### src/rtl/run_step_controller.sv
// Execution sequencer: issues one-cycle cpu_en per instruction in free-run, single-step, break and halt modes.
// cpu_en is registered (one cycle after the tick/press that grants it); button press is accepted after sync + debounce.
module run_step_controller #(
  parameter int unsigned DEBOUNCE_CYCLES = 1000000,
  parameter int unsigned RUN_DIV         = 50000000,
  parameter int unsigned ADDR_W          = 32
) (
  input  logic              clk,
  input  logic              rst,
  input  logic              button,
  input  logic              run_mode,
  input  logic              halt,
  input  logic [ADDR_W-1:0] pc,
  input  logic [ADDR_W-1:0] bp_addr,
  input  logic              bp_valid,
  output logic              cpu_en,
  output logic [2:0]        state,
  output logic [31:0]       instr_count,
  output logic              halted
);

  localparam int unsigned DB_W  = (DEBOUNCE_CYCLES > 1) ? $clog2(DEBOUNCE_CYCLES) : 1;
  localparam int unsigned DIV_W = (RUN_DIV > 1) ? $clog2(RUN_DIV) : 1;
  localparam logic [DB_W-1:0]  DB_MAX  = DB_W'(DEBOUNCE_CYCLES - 1);
  localparam logic [DIV_W-1:0] DIV_MAX = DIV_W'(RUN_DIV - 1);

  typedef enum logic [2:0] {
    S_IDLE   = 3'd0,
    S_RUN    = 3'd1,
    S_STEP   = 3'd2,
    S_BREAK  = 3'd3,
    S_HALTED = 3'd4
  } state_e;

  logic             sync1_q, sync1_d;
  logic             sync2_q, sync2_d;
  logic [DB_W-1:0]  db_cnt_q, db_cnt_d;
  logic             db_lvl_q, db_lvl_d;
  logic             press;
  logic [DIV_W-1:0] div_q, div_d;
  state_e           state_q, state_d;
  logic             cpu_en_q, cpu_en_d;
  logic [31:0]      count_q, count_d;
  logic             skip_bp_q, skip_bp_d;
  logic             tick;
  logic             try_issue;

  always_ff @(posedge clk) begin
    if (rst) begin
      sync1_q   <= 1'b0;
      sync2_q   <= 1'b0;
      db_cnt_q  <= '0;
      db_lvl_q  <= 1'b0;
      div_q     <= '0;
      state_q   <= S_IDLE;
      cpu_en_q  <= 1'b0;
      count_q   <= '0;
      skip_bp_q <= 1'b0;
    end else begin
      sync1_q   <= sync1_d;
      sync2_q   <= sync2_d;
      db_cnt_q  <= db_cnt_d;
      db_lvl_q  <= db_lvl_d;
      div_q     <= div_d;
      state_q   <= state_d;
      cpu_en_q  <= cpu_en_d;
      count_q   <= count_d;
      skip_bp_q <= skip_bp_d;
    end
  end

  // Counter tracks how long the synchronised level has disagreed with the accepted level.
  always_comb begin
    sync1_d  = button;
    sync2_d  = sync1_q;
    db_cnt_d = '0;
    db_lvl_d = db_lvl_q;
    press    = 1'b0;
    if (sync2_q != db_lvl_q) begin
      if (db_cnt_q == DB_MAX) begin
        db_lvl_d = sync2_q;
        press    = sync2_q;
      end else begin
        db_cnt_d = db_cnt_q + 1'b1;
      end
    end
  end

  assign tick = (div_q == DIV_MAX);

  always_comb begin
    state_d   = state_q;
    cpu_en_d  = 1'b0;
    count_d   = count_q;
    skip_bp_d = skip_bp_q;
    div_d     = '0;
    try_issue = 1'b0;
    case (state_q)
      S_IDLE:   if (press) state_d = run_mode ? S_RUN : S_STEP;
      S_RUN: begin
        if (!run_mode) begin
          state_d = S_STEP;
        end else begin
          div_d     = tick ? '0 : div_q + 1'b1;
          try_issue = tick;
        end
      end
      S_STEP: begin
        if (press) begin
          if (run_mode) state_d = S_RUN;
          else          try_issue = 1'b1;
        end
      end
      S_BREAK: begin
        if (press) begin
          state_d   = run_mode ? S_RUN : S_STEP;
          skip_bp_d = 1'b1;
        end
      end
      S_HALTED: ;
      default:  state_d = S_IDLE;
    endcase

    // halt outranks the breakpoint; skip_bp lets the resumed instruction at bp_addr through once.
    if (try_issue) begin
      if (halt) begin
        state_d = S_HALTED;
      end else if (bp_valid && (pc == bp_addr) && !skip_bp_q) begin
        state_d = S_BREAK;
      end else begin
        cpu_en_d  = 1'b1;
        count_d   = count_q + 32'd1;
        skip_bp_d = 1'b0;
      end
    end
  end

  always_comb begin
    cpu_en      = cpu_en_q;
    state       = state_q;
    instr_count = count_q;
    halted      = (state_q == S_HALTED);
  end

endmodule

### config.mk
export PLATFORM = ihp-sg13g2
export DESIGN_NAME = run_step_controller
export DESIGN_NICKNAME = d
export VERILOG_FILES = /design/src/rtl/run_step_controller.sv
export SDC_FILE = /design/constraint.sdc
export NUM_CORES = 1
export LEC_CHECK = 0
export ABC_CLOCK_PERIOD_IN_PS = 2000
export BUFFER_PORTS_ARGS = -buffer_cell sg13g2_buf_2
export CAP_MARGIN = 10
export CORE_UTILIZATION = 56
export CTS_CLUSTER_SIZE = 8
export DETAILED_ROUTE_END_ITERATION = 7
export HOLD_SLACK_MARGIN = 0.06
export MAX_ROUTING_LAYER = Metal4
export PLACE_DENSITY = 0.86
export SLEW_MARGIN = 15
export SYNTH_ARGS = -nofsm -noshare
export SYNTH_HDL_FRONTEND = slang
export SYNTH_SLANG_ARGS = --single-unit
### constraint.sdc
create_clock -name clk -period 2 [get_ports clk]
set_input_delay 0.1 -clock clk [delete_from_list [all_inputs] [get_ports clk]]
set_output_delay 0.1 -clock clk [all_outputs]
set_load 0.02 [all_outputs]
**Word-level counts from Yosys, hierarchy flattened**

Cells that the tools add are included.

- Reduce and logical (&&, ||, !) cells: 10
- Bitwise logic cells: 6
- Muxes and demuxes: 21
- Equal/unequal tests: 8
- $add $sub $neg: 3

Operators by type and width:

| cell | number |
|---|---|
| 32-bit by 1-bit adder with 32-bit output, second input constant | 1 |
| 32-bit equality test | 1 |
| 26-bit by 1-bit adder with 26-bit output, second input constant | 1 |
| 26-bit equality test, second input constant | 1 |
| 3-bit 2-to-1 mux | 7 |
| 20-bit by 1-bit adder with 20-bit output, second input constant | 1 |
| 20-bit equality test, second input constant | 1 |
| 3-bit one-hot mux with 4 select lines | 1 |
| 1-bit 2-to-1 mux | 11 |
| 3-bit by 2-bit equality test with 1-bit output, second input constant | 2 |
| 1-bit NOT | 6 |
| 3-bit OR reduction | 2 |
| 4-bit OR reduction | 1 |
| 3-bit by 1-bit equality test with 1-bit output, second input constant | 1 |
| 3-bit equality test, second input constant | 1 |
| 3-bit logical NOT | 1 |
| 3-bit AND reduction | 1 |
| 1-bit logical AND | 2 |
| 2-bit 2-to-1 mux | 1 |
| 1-bit one-hot mux with 2 select lines | 1 |
| 2-bit AND reduction | 1 |
| 2-bit OR reduction | 1 |
| 1-bit logical NOT | 1 |
| 1-bit != test | 1 |

- Flip-flop bits (word level): 86
- Output and inout port bits: 37
- Logic and storage cells: 57
- Bits of input ports: 70

**Logic depth before layout (Yosys ltp)**

Gate-level depths: netlist (run 1).

- Depth after elaboration: 8
- Gate-level depth with buffers: 10
- Depth with buffers taken out: 7

**Least setup slack after synthesis (run 1)**

Ideal clock, no wire load.

- Kind: register to register
- Start point: register div_q[0]
- End point: register count_q[31] (netlist: instr_count[31])
- Cell stages (with the launch flop): 10
- Arrival time: 1499 ps
- Setup time: 122 ps
- Data required time: 1878 ps
- Setup slack: 379 ps
- Cell sequence: dfrbpq_1 nand4_1 nor2_2 and4_1 a22oi_1 or4_1 buf_4 buf_16 nor3_2 mux2_1

- Cells in the longest elaborated chain, start to end: 4

Ends and longest elaborated chain:

| element | RTL line | text |
|---|---|---|
| start, declared | 40 | `logic [DIV_W-1:0] div_q, div_d;` |
| start signal, assigned | 64 | `div_q <= div_d;` |
| 26-bit equality test | 89 | `assign tick = (div_q == DIV_MAX);` |
| 1-bit 2-to-1 mux | 101 | `if (!run_mode) begin` |
| 1-bit one-hot mux with 2 select lines | 98 | `case (state_q)` |
| 3-bit AND reduction (no source line) | n/a |  |
| end signal, assigned | 67 | `count_q <= count_d;` |
| end, declared | 43 | `logic [31:0] count_q, count_d;` |

No other way between the ends.
A chain may end at the register's enable or synchronous reset.

**Worst setup path in the final report (run 1)**

- Start point: register db_cnt_q[6]
- End point: register count_q[28] (netlist: instr_count[28])

- Cells in the longest elaborated chain, start to end: 6

Ends and longest elaborated chain:

| element | RTL line | text |
|---|---|---|
| start, declared | 37 | `logic [DB_W-1:0] db_cnt_q, db_cnt_d;` |
| start signal, assigned | 62 | `db_cnt_q <= db_cnt_d;` |
| 20-bit equality test | 80 | `if (db_cnt_q == DB_MAX) begin` |
| 1-bit 2-to-1 mux | 80 |  |
| 1-bit 2-to-1 mux | 79 | `if (sync2_q != db_lvl_q) begin` |
| 1-bit 2-to-1 mux | 109 | `if (press) begin` |
| 1-bit one-hot mux with 2 select lines | 98 |  |
| 3-bit AND reduction (no source line) | n/a |  |

No other way between the ends.

==> results of run 1 <==
-- worst paths after layout --
check / cells past startpoint / start / endpoint
max: 8 / db_cnt_q[6]$_SDFF_PP0_ / instr_count[28]$_SDFFE_PP0P_
min reg2reg: 1 / sync1_q$_SDFF_PP0_ / sync2_q$_SDFF_PP0_
max reg2reg: 8 / db_cnt_q[6]$_SDFF_PP0_ / instr_count[28]$_SDFFE_PP0P_
min: 6 / pc[16] / cpu_en$_SDFF_PP0_
-- tightest hold or removal path: stages --
cell and delay, ns:
buf_2 0.05, xor2_1 0.08, nor3_1 0.09, a21oi_1 0.11, nand2_1 0.04, nor2_1 0.03
-- logic make-up after synthesis --
group / share of synthesized area
AND/OR/NAND/NOR: 0.310
AO/OA/AOI/OAI: 0.0241
buffers and inverters: 0.0450
flip-flops: 0.463
multiplexers: 0.0319
other: 0.000797
XOR/XNOR: 0.126
-- metrics by stage --
| step | cells | util | total power, mW | hold slack, ns |
|---|---|---|---|---|
| finish | 779 | 0.702 | 3.55 | 0.198 |
| global route | 779 | 0.702 | 3.66 | 0.207 |
| CTS | 779 | 0.702 | 3.57 | 0.178 |
| detailed placement | 748 | 0.669 | 2.50 | 0.252 |
| global placement | 748 | 0.669 | 2.50 | 0.250 |
| floorplan | 643 | - | 2.43 | 0.190 |
-- per-layer routing --
layer / vias up / track usage / part of all wire
Metal1: 2295 / - / -
Metal2: 1957 / 0.263 / 0.63
Metal3: 111 / 0.116 / 0.34
Metal4: 0 / 0.00191 / 0.027
Metal5: - / - / 0
-- layout make-up --
class	instances	area, sq um
repair buffers	138	1240
tie cells	86	624
clock buffers	17	392
clock inverters	10	54.4
fillers	738	4740
multi-input cells	418	4480
inverters	24	131
flip-flops and latches	86	4210
-- power by group through the flow --
stage	logic, mW	clock network [mW]	registers [mW]
2_1_floorplan	0.0795	0	2.35
3_3_place_gp	0.144	0	2.35
3_5_place_dp	0.149	0	2.35
4_1_cts	0.154	1.09	2.33
5_1_grt	0.174	1.16	2.32
6_report	0.161	1.06	2.33
-- synth_stat cells --
cell and instances:
or4_1 17, mux2_1 16, tiehi 1, nor2b_1 34, inv_1 24, and3_1 6, nand2_1 40, nor4_2 3
or2_1 5, buf_1 23, nor2_1 85, nor3_2 5, or3_1 2, xor2_1 50, a21oi_1 4, a221oi_1 1
dfrbpq_1 86, nand2b_1 9, nor2_2 1, nand3_1 22, buf_16 1, xnor2_1 29, buf_4 4, buf_2 1
and4_1 11, a21o_1 1, nor3_1 17, o21ai_1 16, nand4_1 18, a22oi_1 1, and2_1 6, nor4_1 19
-- what timing repair did --
item                                   CTS  global route
setup endpoints to repair                0             0
hold buffers                             4             0
endpoints found under the hold margin    7             0
gates resized for setup                  0             0
-- sequential cells by signal, summed over array words and instances, names as in the netlist --
register,count
instr_count,32
div_q,26
db_cnt_q,20
state,3
cpu_en,1
db_lvl_q,1
skip_bp_q,1
sync1_q,1
sync2_q,1
==> metrics.md, run 1 <==
| Metric | Value |
|---|---|
| Inserted Clock Buffers | `17` |
| Post-synthesis sequential area ratio | `0.463` |
| Failing checks | `max-fanout violations` |
| Most frequent cells in the layout | `buf_2, dfrbpq_1, tiehi` |
| Post-CTS setup buffers | `0` |
| Ranking of synthesized cells by area | `dfrbpq_1, xor2_1, nor2_1` |
| Final count of negative-setup-slack endpoints | `0` |
| Avg WL per Cell | `22.0 um` |
| Fraction of layout cells with a size suffix above 1 | `0.173` |
| Relative slew slack | `0.849` |
| H-tree depth | `4` |
| Worst VDD drop | `about 4.0 mV` |
| CTS tree | `done` |
| DIE AREA | `roughly 26000 sq um` |
| Area after DPL | `about 11000 sq um` |
| N_taps | `0` |
| Min Clock Period, post-route | `around 1.8 ns` |
| Post-Synthesis Cells | `around 560` |
| Placer Congestion | `0.608` |
| P_leak | `356 nW` |
| Synth top area share | `0.463` |
| Synthesis Warnings | `1` |
| Port Buffers | `106` |
| Critical Path RT | `approximately 2.2 ns` |
| Worst Hold Class | `input pin to register` |
| Area grow syn2layout | `22.2%` |
| Placement Setup Slack | `between 0.15 and 0.2 ns` |
| Drt pass-1 iters | `4` |
| Pwr/cell area | `around 320 nW/um^2` |
| Worst path cell trace | `or4_1, nor4_1, and4_1, a22oi_1, or4_1, buf_1, nor4_2, mux2_1` |
| Die height | `163 um` |
| Clock transition at path regs | `0.03 ns` |
| Worst-Skew Late Latency | `~0.34 ns` |
| NetSw | `roughly 0.53 mW` |
| Buf+Inv Stages, Crit Path | `1` |
| Critical-path top delay cell | `or4_1` |
| CTS Root Buffer Type | `buf_4` |
| Total number of vias | `4363` |
| Max Transition Viols Final | `0` |
| Global-route wire length before repair | `about 28000 um` |
| Final Instance Area | `~11000 sq um` |
| Synth cell types | `32` |
| DR WL Metal4 | `approximately 460 um` |
| Max Clock Freq | `approximately 540 MHz` |
| TNS Setup | `0 ns` |
| Iteration-0 DRC Markers | `between 150 and 200` |
| DRC Markers | `0` |
| Clk pwr share | `0.299` |
| Largest net degree at the start of global routing | `17` |
| Yosys reg bits | `86` |
| Hold Fails Final Rpt | `0` |
| Number of vias per cell | `5.60` |
| Post-synthesis cell area | `between 9000 and 10000 sq um` |
| CP Capture Type | `register` |
| Most common cell after layout, fill and taps aside | `buf_2` |
| Post-DP HPWL | `around 14000 um` |
| Max-fanout violation count | `1` |
| Synth area leader | `dfrbpq_1` |
| Wl on Metal2 | `between 10000 and 15000 um` |
| Transition time of the tightest slew-check pin | `roughly 0.38 ns` |
| CP max stage delay | `between 0.3 and 0.4 ns` |
| Critical Path Source Type | `register` |
| CP delay by family, top | `simple AND/OR/NAND/NOR gates` |
| Skew final | `0.00520 ns` |
| Routed wl Metal3 | `5820 um` |
| Final WS setup | `0.162 ns` |
| # diodes | `0` |
| DRT Wirelength | `roughly 17000 um` |
| GRT Util Overall | `0.126` |
| Detail Route Antenna Nets | `0` |
| Combinational power share | `0.045` |
| Nets | `roughly 840` |
| I/O Pins | `approximately 110` |
| Initial Util | `0.574` |
| Core area | `~16000 sq um` |
| Row cnt | `33` |
| Worst Setup Path Type | `register to register` |
| Power Internal | `around 3 mW` |
| Crit-path max FO | `6` |
| Crit share post-route | `0.919` |
| Num Clock Sinks | `86` |
| Max cap viols | `0` |
| Antenna violations before repair | `0` |
| Syn_area_per_cell | `roughly 16 sq um` |
| Crit path top cell by count | `or4_1` |
| CP Data Arrival Time | `between 2 and 2.5 ns` |
| CTS Buffer Depth | `2` |
| Seq pwr share | `0.655` |
| GRT overflow | `0` |
| R2r setup slk | `0.16 ns` |
| Outcome | `finished with violations` |
| Number of global-route vias before repair | `4373` |
| Sw Share | `0.150` |
| RSZ-0062 raised after global routing | `false` |
| Die Wd | `163 um` |
(Power assumes the default switching activity.)
==> inputs of run 2 (changes only) <==
--- a/config.mk
+++ b/config.mk
@@ -8,12 +8,12 @@
 export ABC_CLOCK_PERIOD_IN_PS = 2000
 export BUFFER_PORTS_ARGS = -buffer_cell sg13g2_buf_2
 export CAP_MARGIN = 10
-export CORE_UTILIZATION = 56
+export CORE_UTILIZATION = 45
 export CTS_CLUSTER_SIZE = 8
 export DETAILED_ROUTE_END_ITERATION = 7
 export HOLD_SLACK_MARGIN = 0.06
 export MAX_ROUTING_LAYER = Metal4
-export PLACE_DENSITY = 0.86
+export PLACE_DENSITY = 0.72
 export SLEW_MARGIN = 15
 export SYNTH_ARGS = -nofsm -noshare
 export SYNTH_HDL_FRONTEND = slang
==> metrics.md, run 2 (synthesized netlist as in run 1, its figures left out) <==
| Metric | Value |
|---|---|
| Outcome | `finished with violations (unchanged)` |
| Failing checks | `max-fanout violations (unchanged)` |
| Number of global-route vias before repair | `4280 (was 4373)` |
| Post-DP HPWL | `13500 um (was 13900 um)` |
| Num Clock Sinks | `86 (unchanged)` |
| CP Capture Type | `register (unchanged)` |
| Antenna violations before repair | `0 (unchanged)` |
| Transition time of the tightest slew-check pin | `0.337 ns (was 0.378 ns)` |
| GRT overflow | `0 (unchanged)` |
| Final core utilization | `0.579 (was 0.702)` |
| Initial Util | `0.460 (was 0.574)` |
| Die height | `177 um (was 163 um)` |
| Critical-path top delay cell | `or4_2 (was or4_1)` |
| Max Clock Freq | `535 MHz (was 544 MHz)` |
| P_leak | `576 nW (was 356 nW)` |
| Max cap viols | `0 (unchanged)` |
| Iteration-0 DRC Markers | `136 (was 190)` |
| Worst Hold Class | `input pin to register (unchanged)` |
| Most frequent cells in the layout | `buf_2, dfrbpq_1, tiehi (unchanged)` |
| GRT Util Overall | `0.102 (was 0.126)` |
| Worst r2r path cells | `8 (unchanged)` |
| Buf+Inv Stages, Crit Path | `1 (unchanged)` |
| Clock transition at path regs | `0.03 ns (about the same)` |
| Total number of vias | `4206 (was 4363)` |
| Crit share post-route | `0.935 (was 0.919)` |
| Levels on crit path | `8 (unchanged)` |
| Most common cell after layout, fill and taps aside | `buf_2 (unchanged)` |
| Critical Path RT | `2.17 ns (was 2.22 ns)` |
| Area occupied by multi-input gates | `4480 sq um (about the same)` |
| CP max stage delay | `0.35 ns (about the same)` |
| DRC Markers | `0 (unchanged)` |
| Max FFs per register | `32 (unchanged)` |
| Area grow syn2layout | `26.0% (was 22.2%)` |
| Reg area | `4210 sq um (unchanged)` |
| H-tree depth | `4 (unchanged)` |
| Hold path cells | `4 (was 6)` |
| Final WS setup | `0.130 ns (was 0.162 ns)` |
| CTS Buffer Depth | `2 (unchanged)` |
| Worst Setup EP | `instr_count[30]$_SDFFE_PP0P_ (was instr_count[28]$_SDFFE_PP0P_)` |
| Inserted Clock Buffers | `17 (unchanged)` |
| Nets | `841 (unchanged)` |
| CP delay by family, top | `simple AND/OR/NAND/NOR gates (unchanged)` |
| CTS tree | `done (unchanged)` |
| Worst Setup Path Type | `register to register (unchanged)` |
| Pwr/cell area | `370 nW/um^2 (was 319 nW/um^2)` |
| Skew final | `0.0107 ns (was 0.00520 ns)` |
| Placer Congestion | `0.598 (was 0.608)` |
| Worst-Skew Late Latency | `0.30 ns (was 0.34 ns)` |
| Largest net degree at the start of global routing | `17 (unchanged)` |
| Die Wd | `177 um (was 163 um)` |
| Min Clock Period, post-route | `1.87 ns (was 1.84 ns)` |
| Row cnt | `37 (was 33)` |
| Final count of negative-setup-slack endpoints | `0 (unchanged)` |
| CTS Root Buffer Type | `buf_8 (was buf_4)` |
| Crit-path max FO | `8 (was 6)` |
| N_taps | `0 (unchanged)` |
| Worst r2r src | `db_cnt_q[0]$_SDFF_PP0_ (was db_cnt_q[6]$_SDFF_PP0_)` |
| Hold Fails Final Rpt | `0 (unchanged)` |
| Placement Setup Slack | `0.155 ns (was 0.188 ns)` |
| Relative slew slack | `0.866 (was 0.849)` |
| Port Buffers | `106 (unchanged)` |
| Worst VDD drop | `7.82 mV (was 4.03 mV)` |
| RSZ-0062 raised after global routing | `false (unchanged)` |
| CP Data Arrival Time | `2.04 ns (was 2.06 ns)` |
| Core area | `19800 sq um (was 15900 sq um)` |
| Global-route wire length before repair | `26900 um (was 27800 um)` |
| TNS Setup | `0 ns (unchanged)` |
| Worst path cell trace | `nand4_1, nor2_1, and4_1, a22oi_1, or4_2, buf_4, nor4_2, mux2_1 (was or4_1, nor4_1, and4_1, a22oi_1, or4_1, buf_1, nor4_2, mux2_1)` |
| DRT Wirelength | `16700 um (was 17100 um)` |
| Fraction of layout cells with a size suffix above 1 | `0.173 (unchanged)` |
| Filler cell count | `1087 (was 738)` |
| Critical Path Source Type | `register (unchanged)` |
| Max-fanout violation count | `1 (unchanged)` |
| R2r setup slk | `0.13 ns (was 0.16 ns)` |
| Drt pass-1 iters | `6 (was 4)` |
| Detail Route Antenna Nets | `0 (unchanged)` |
| I/O Pins | `107 (unchanged)` |
| Number of vias per cell | `5.40 (was 5.60)` |
| Max Transition Viols Final | `0 (unchanged)` |
| Worst setup startpoint | `db_cnt_q[0]$_SDFF_PP0_ (was db_cnt_q[6]$_SDFF_PP0_)` |
| DIE AREA | `31400 sq um (was 26400 sq um)` |
| # diodes | `0 (unchanged)` |
| Avg WL per Cell | `21.5 um (was 22.0 um)` |
| Reg2reg end | `instr_count[30]$_SDFFE_PP0P_ (was instr_count[28]$_SDFFE_PP0P_)` |
-- run 2: cell types whose count changed in the layout (fill, tap and decap cells not counted), moves of 2 or more --
| cell | change |
|---|---|
| buf_16 | +16 |
| buf_8 | -15 |
| buf_1 | +3 |
| dlygate4sd3_1 | -2 |
-- run 2: through the flow --
stage          instances  power [mW]  cell area [sq um]  hold WS (ns)
4_1_cts              779        4.28              11500        0.0624
3_3_place_gp         750        2.50              10600         0.251
5_1_grt              779        4.37              11500        0.0712
6_report             779        4.25              11500        0.0776
3_5_place_dp         750        2.50              10600         0.256
2_1_floorplan        643        2.43               9720         0.190
-- run 2: cell type report --
class                      count  share of cell area
clock buffer                  17              0.0653
clock inverter                10             0.00475
inverter                      24              0.0114
multi-input combinational    418               0.390
sequential                    86               0.367
tie                           86              0.0544
timing repair buffer         138               0.106
-- run 2: report_power, final --
group	switching, mW	internal, mW
clock	0.546	1.21
sequential	0.000992	2.33
combinational	0.0835	0.0725
-- run 2: worst register-to-register path: cells and delay by family (launching register included) --
family,cells,stage delay (ns)
mux,1,0.20
buf+inv,1,0.13
flops,1,0.22
simple gates,5,1.07
compound gates,1,0.13
-- run 2: how the worst min path moves through the flow --
stage                            start  slack (ns)                  end
floorplan                       button        0.19   sync1_q$_SDFF_PP0_
global placement    sync1_q$_SDFF_PP0_        0.25   sync2_q$_SDFF_PP0_
detailed placement  sync1_q$_SDFF_PP0_        0.26   sync2_q$_SDFF_PP0_
CTS                           run_mode        0.06  state[1]$_SDFF_PP0_
global route                  run_mode        0.07  state[1]$_SDFF_PP0_
finish                        run_mode        0.08  state[1]$_SDFF_PP0_
-- run 2: timing repair --
action / 4_1_cts / 5_1_grt
gates resized for setup: 0 / 1
hold buffers: 2 / 0
endpoints found under the hold margin: 3 / 0
setup buffers: 0 / 0
endpoints found under the setup margin: 0 / 1
-- run 2: per-layer routing --
layer   wire [um]  track usage
Metal5          0            -
Metal4        364     0.000432
Metal3       5800       0.0965
Metal2      10600        0.209
==> inputs of run 3 (changes only) <==
--- a/config.mk
+++ b/config.mk
@@ -9,11 +9,11 @@
 export BUFFER_PORTS_ARGS = -buffer_cell sg13g2_buf_2
 export CAP_MARGIN = 10
 export CORE_UTILIZATION = 45
-export CTS_CLUSTER_SIZE = 8
 export DETAILED_ROUTE_END_ITERATION = 7
 export HOLD_SLACK_MARGIN = 0.06
 export MAX_ROUTING_LAYER = Metal4
 export PLACE_DENSITY = 0.72
+export RECOVER_POWER = 100
 export SLEW_MARGIN = 15
 export SYNTH_ARGS = -nofsm -noshare
 export SYNTH_HDL_FRONTEND = slang
==> metrics.md, run 3 (synthesized netlist as in run 1, its figures left out) <==
| Metric | Value |
|---|---|
| Antenna violations before repair | `0 (unchanged)` |
| DRT Wirelength | `16800 um (was 16700 um)` |
| Critical-path top delay cell | `or4_2 (unchanged)` |
| Drt pass-1 iters | `6 (unchanged)` |
| Core area | `19800 sq um (unchanged)` |
| Max cap viols | `0 (unchanged)` |
| Worst Hold End | `state[1]$_SDFF_PP0_ (unchanged)` |
| Crit-path max FO | `8 (unchanged)` |
| Pwr/cell area | `374 nW/um^2 (was 370 nW/um^2)` |
| Fraction of layout cells with a size suffix above 1 | `0.118 (was 0.173)` |
| Worst path cell trace | `nand4_1, nor2_1, and4_1, a22oi_1, or4_2, buf_4, nor4_2, mux2_1 (unchanged)` |
| Final count of negative-setup-slack endpoints | `0 (unchanged)` |
| DIE AREA | `31400 sq um (unchanged)` |
| Final core utilization | `0.574 (was 0.579)` |
| Post-CTS setup buffers | `0 (unchanged)` |
| Wl on Metal2 | `10600 um (about the same)` |
| N_taps | `0 (unchanged)` |
| Max Clock Freq | `538 MHz (was 535 MHz)` |
| Die height | `177 um (unchanged)` |
| GRT overflow | `0 (unchanged)` |
| Most frequent cells in the layout | `nor2_1, dfrbpq_1, tiehi (was buf_2, dfrbpq_1, tiehi)` |
| Iteration-0 DRC Markers | `160 (was 136)` |
| Largest net degree at the start of global routing | `17 (unchanged)` |
| Global-route wire length before repair | `26900 um (unchanged)` |
| Detail Route Antenna Nets | `0 (unchanged)` |
| Crit share post-route | `0.929 (was 0.935)` |
| CTS Root Buffer Type | `buf_8 (unchanged)` |
| Max FFs per register | `32 (unchanged)` |
| Max-fanout violation count | `1 (unchanged)` |
| Min Clock Period, post-route | `1.86 ns (was 1.87 ns)` |
| Failing checks | `max-fanout violations (unchanged)` |
| Avg WL per Cell | `21.5 um (about the same)` |
| Min-delay src | `run_mode (unchanged)` |
| Hold Fails Final Rpt | `0 (unchanged)` |
| GRT Util Overall | `0.102 (unchanged)` |
| RSZ-0062 raised after global routing | `false (unchanged)` |
| Skew final | `0.0102 ns (was 0.0107 ns)` |
| Area grow syn2layout | `24.8% (was 26.0%)` |
| Transition time of the tightest slew-check pin | `0.336 ns (was 0.337 ns)` |
| Inserted Clock Buffers | `17 (unchanged)` |
| Row cnt | `37 (unchanged)` |
| DR WL Metal4 | `348 um (was 364 um)` |
| Worst r2r src | `db_cnt_q[0]$_SDFF_PP0_ (unchanged)` |
| Number of global-route vias before repair | `4280 (unchanged)` |
| Critical Path RT | `2.17 ns (about the same)` |
| CTS Buffer Depth | `2 (unchanged)` |
| P_leak | `577 nW (was 576 nW)` |
| Reg2reg end | `instr_count[30]$_SDFFE_PP0P_ (unchanged)` |
| I/O Pins | `107 (unchanged)` |
| Post-DP HPWL | `13500 um (unchanged)` |
| Routed wl Metal3 | `5850 um (was 5800 um)` |
| Max Transition Viols Final | `0 (unchanged)` |
| DRC Markers | `0 (unchanged)` |
| # diodes | `0 (unchanged)` |
| Worst r2r path cells | `8 (unchanged)` |
| R2r setup slk | `0.14 ns (was 0.13 ns)` |
| Hold path cells | `4 (unchanged)` |
| Worst Setup Path Type | `register to register (unchanged)` |
| TNS Setup | `0 ns (unchanged)` |
| CTS tree | `done (unchanged)` |
| Port Buffers | `106 (unchanged)` |
| Worst Hold Class | `input pin to register (unchanged)` |
| Num Clock Sinks | `86 (unchanged)` |
| Worst-Skew Late Latency | `0.30 ns (about the same)` |
| CP Capture Type | `register (unchanged)` |
| Nets | `841 (unchanged)` |
| Relative slew slack | `0.866 (about the same)` |
| Outcome | `finished with violations (unchanged)` |
| Initial Util | `0.460 (unchanged)` |
| Total number of vias | `4237 (was 4206)` |
| Worst VDD drop | `5.05 mV (was 7.82 mV)` |
| H-tree depth | `4 (unchanged)` |
| Critical Path Source Type | `register (unchanged)` |
| Clock transition at path regs | `0.03 ns (about the same)` |
| Number of vias per cell | `5.44 (was 5.40)` |
| Placer Congestion | `0.598 (unchanged)` |
| CP max stage delay | `0.34 ns (was 0.35 ns)` |
| CP Data Arrival Time | `2.03 ns (was 2.04 ns)` |
| Die Wd | `177 um (unchanged)` |
## run 3: worst max-delay path by stage
stage / to / slack (ns) / start
2_1_floorplan: instr_count[31]$_SDFFE_PP0P_ / 0.38 / div_q[0]$_SDFF_PP0_
3_3_place_gp: instr_count[30]$_SDFFE_PP0P_ / 0.23 / db_cnt_q[10]$_SDFF_PP0_
3_5_place_dp: instr_count[30]$_SDFFE_PP0P_ / 0.15 / db_cnt_q[6]$_SDFF_PP0_
4_1_cts: instr_count[30]$_SDFFE_PP0P_ / 0.11 / db_cnt_q[0]$_SDFF_PP0_
5_1_grt: instr_count[30]$_SDFFE_PP0P_ / 0.02 / instr_count[1]$_SDFFE_PP0P_
6_report: instr_count[30]$_SDFFE_PP0P_ / 0.14 / db_cnt_q[0]$_SDFF_PP0_
## run 3: critical path, delay by kind of cell (launching register included)
kind	cells	cell delay (ns)
flip-flops	1	0.22
buffers and inverters	1	0.12
AND/OR/NAND/NOR	5	1.06
AO/OA/AOI/OAI	1	0.13
multiplexers	1	0.20
## run 3: layout make-up
cell class | count | area [sq um]
fill | 1111 | 8440
multi-input combinational | 418 | 4440
sequential | 86 | 4210
timing repair buffer | 138 | 1150
clock buffer | 17 | 749
tie | 86 | 624
inverter | 24 | 131
clock inverter | 10 | 54.4
## run 3: per-stage QoR
stage / total power [mW] / hold WS, ns / worst slack [ns] / instance area (sq um) / instances
CTS: 4.28 / 0.0624 / 0.109 / 11500 / 779
global route: 4.37 / 0.0712 / 0.0177 / 11400 / 779
finish: 4.25 / 0.0775 / 0.142 / 11400 / 779
global placement: 2.50 / 0.251 / 0.226 / 10600 / 750
floorplan: 2.43 / 0.190 / 0.379 / 9720 / 643
detailed placement: 2.50 / 0.256 / 0.155 / 10600 / 750
## run 3: where the power goes
group	internal [mW]	total [mW]	switching, mW
Sequential	2.33	2.33	0.000993
Clock	1.21	1.76	0.548
Combinational	0.0725	0.156	0.0835
Total	3.61	4.25	0.633
## run 3: per-layer routing
layer	vias to the layer above	track usage	share of wire
Metal5	-	-	0
Metal4	0	0.000432	0.021
Metal3	70	0.0965	0.35
Metal2	1868	0.209	0.63
Metal1	2299	-	-
## run 3: timing repair
action	in CTS	in global routing
hold buffers	2	0
resized for setup	0	1
endpoints found under the setup margin	0	1
hold endpoints to repair	3	0
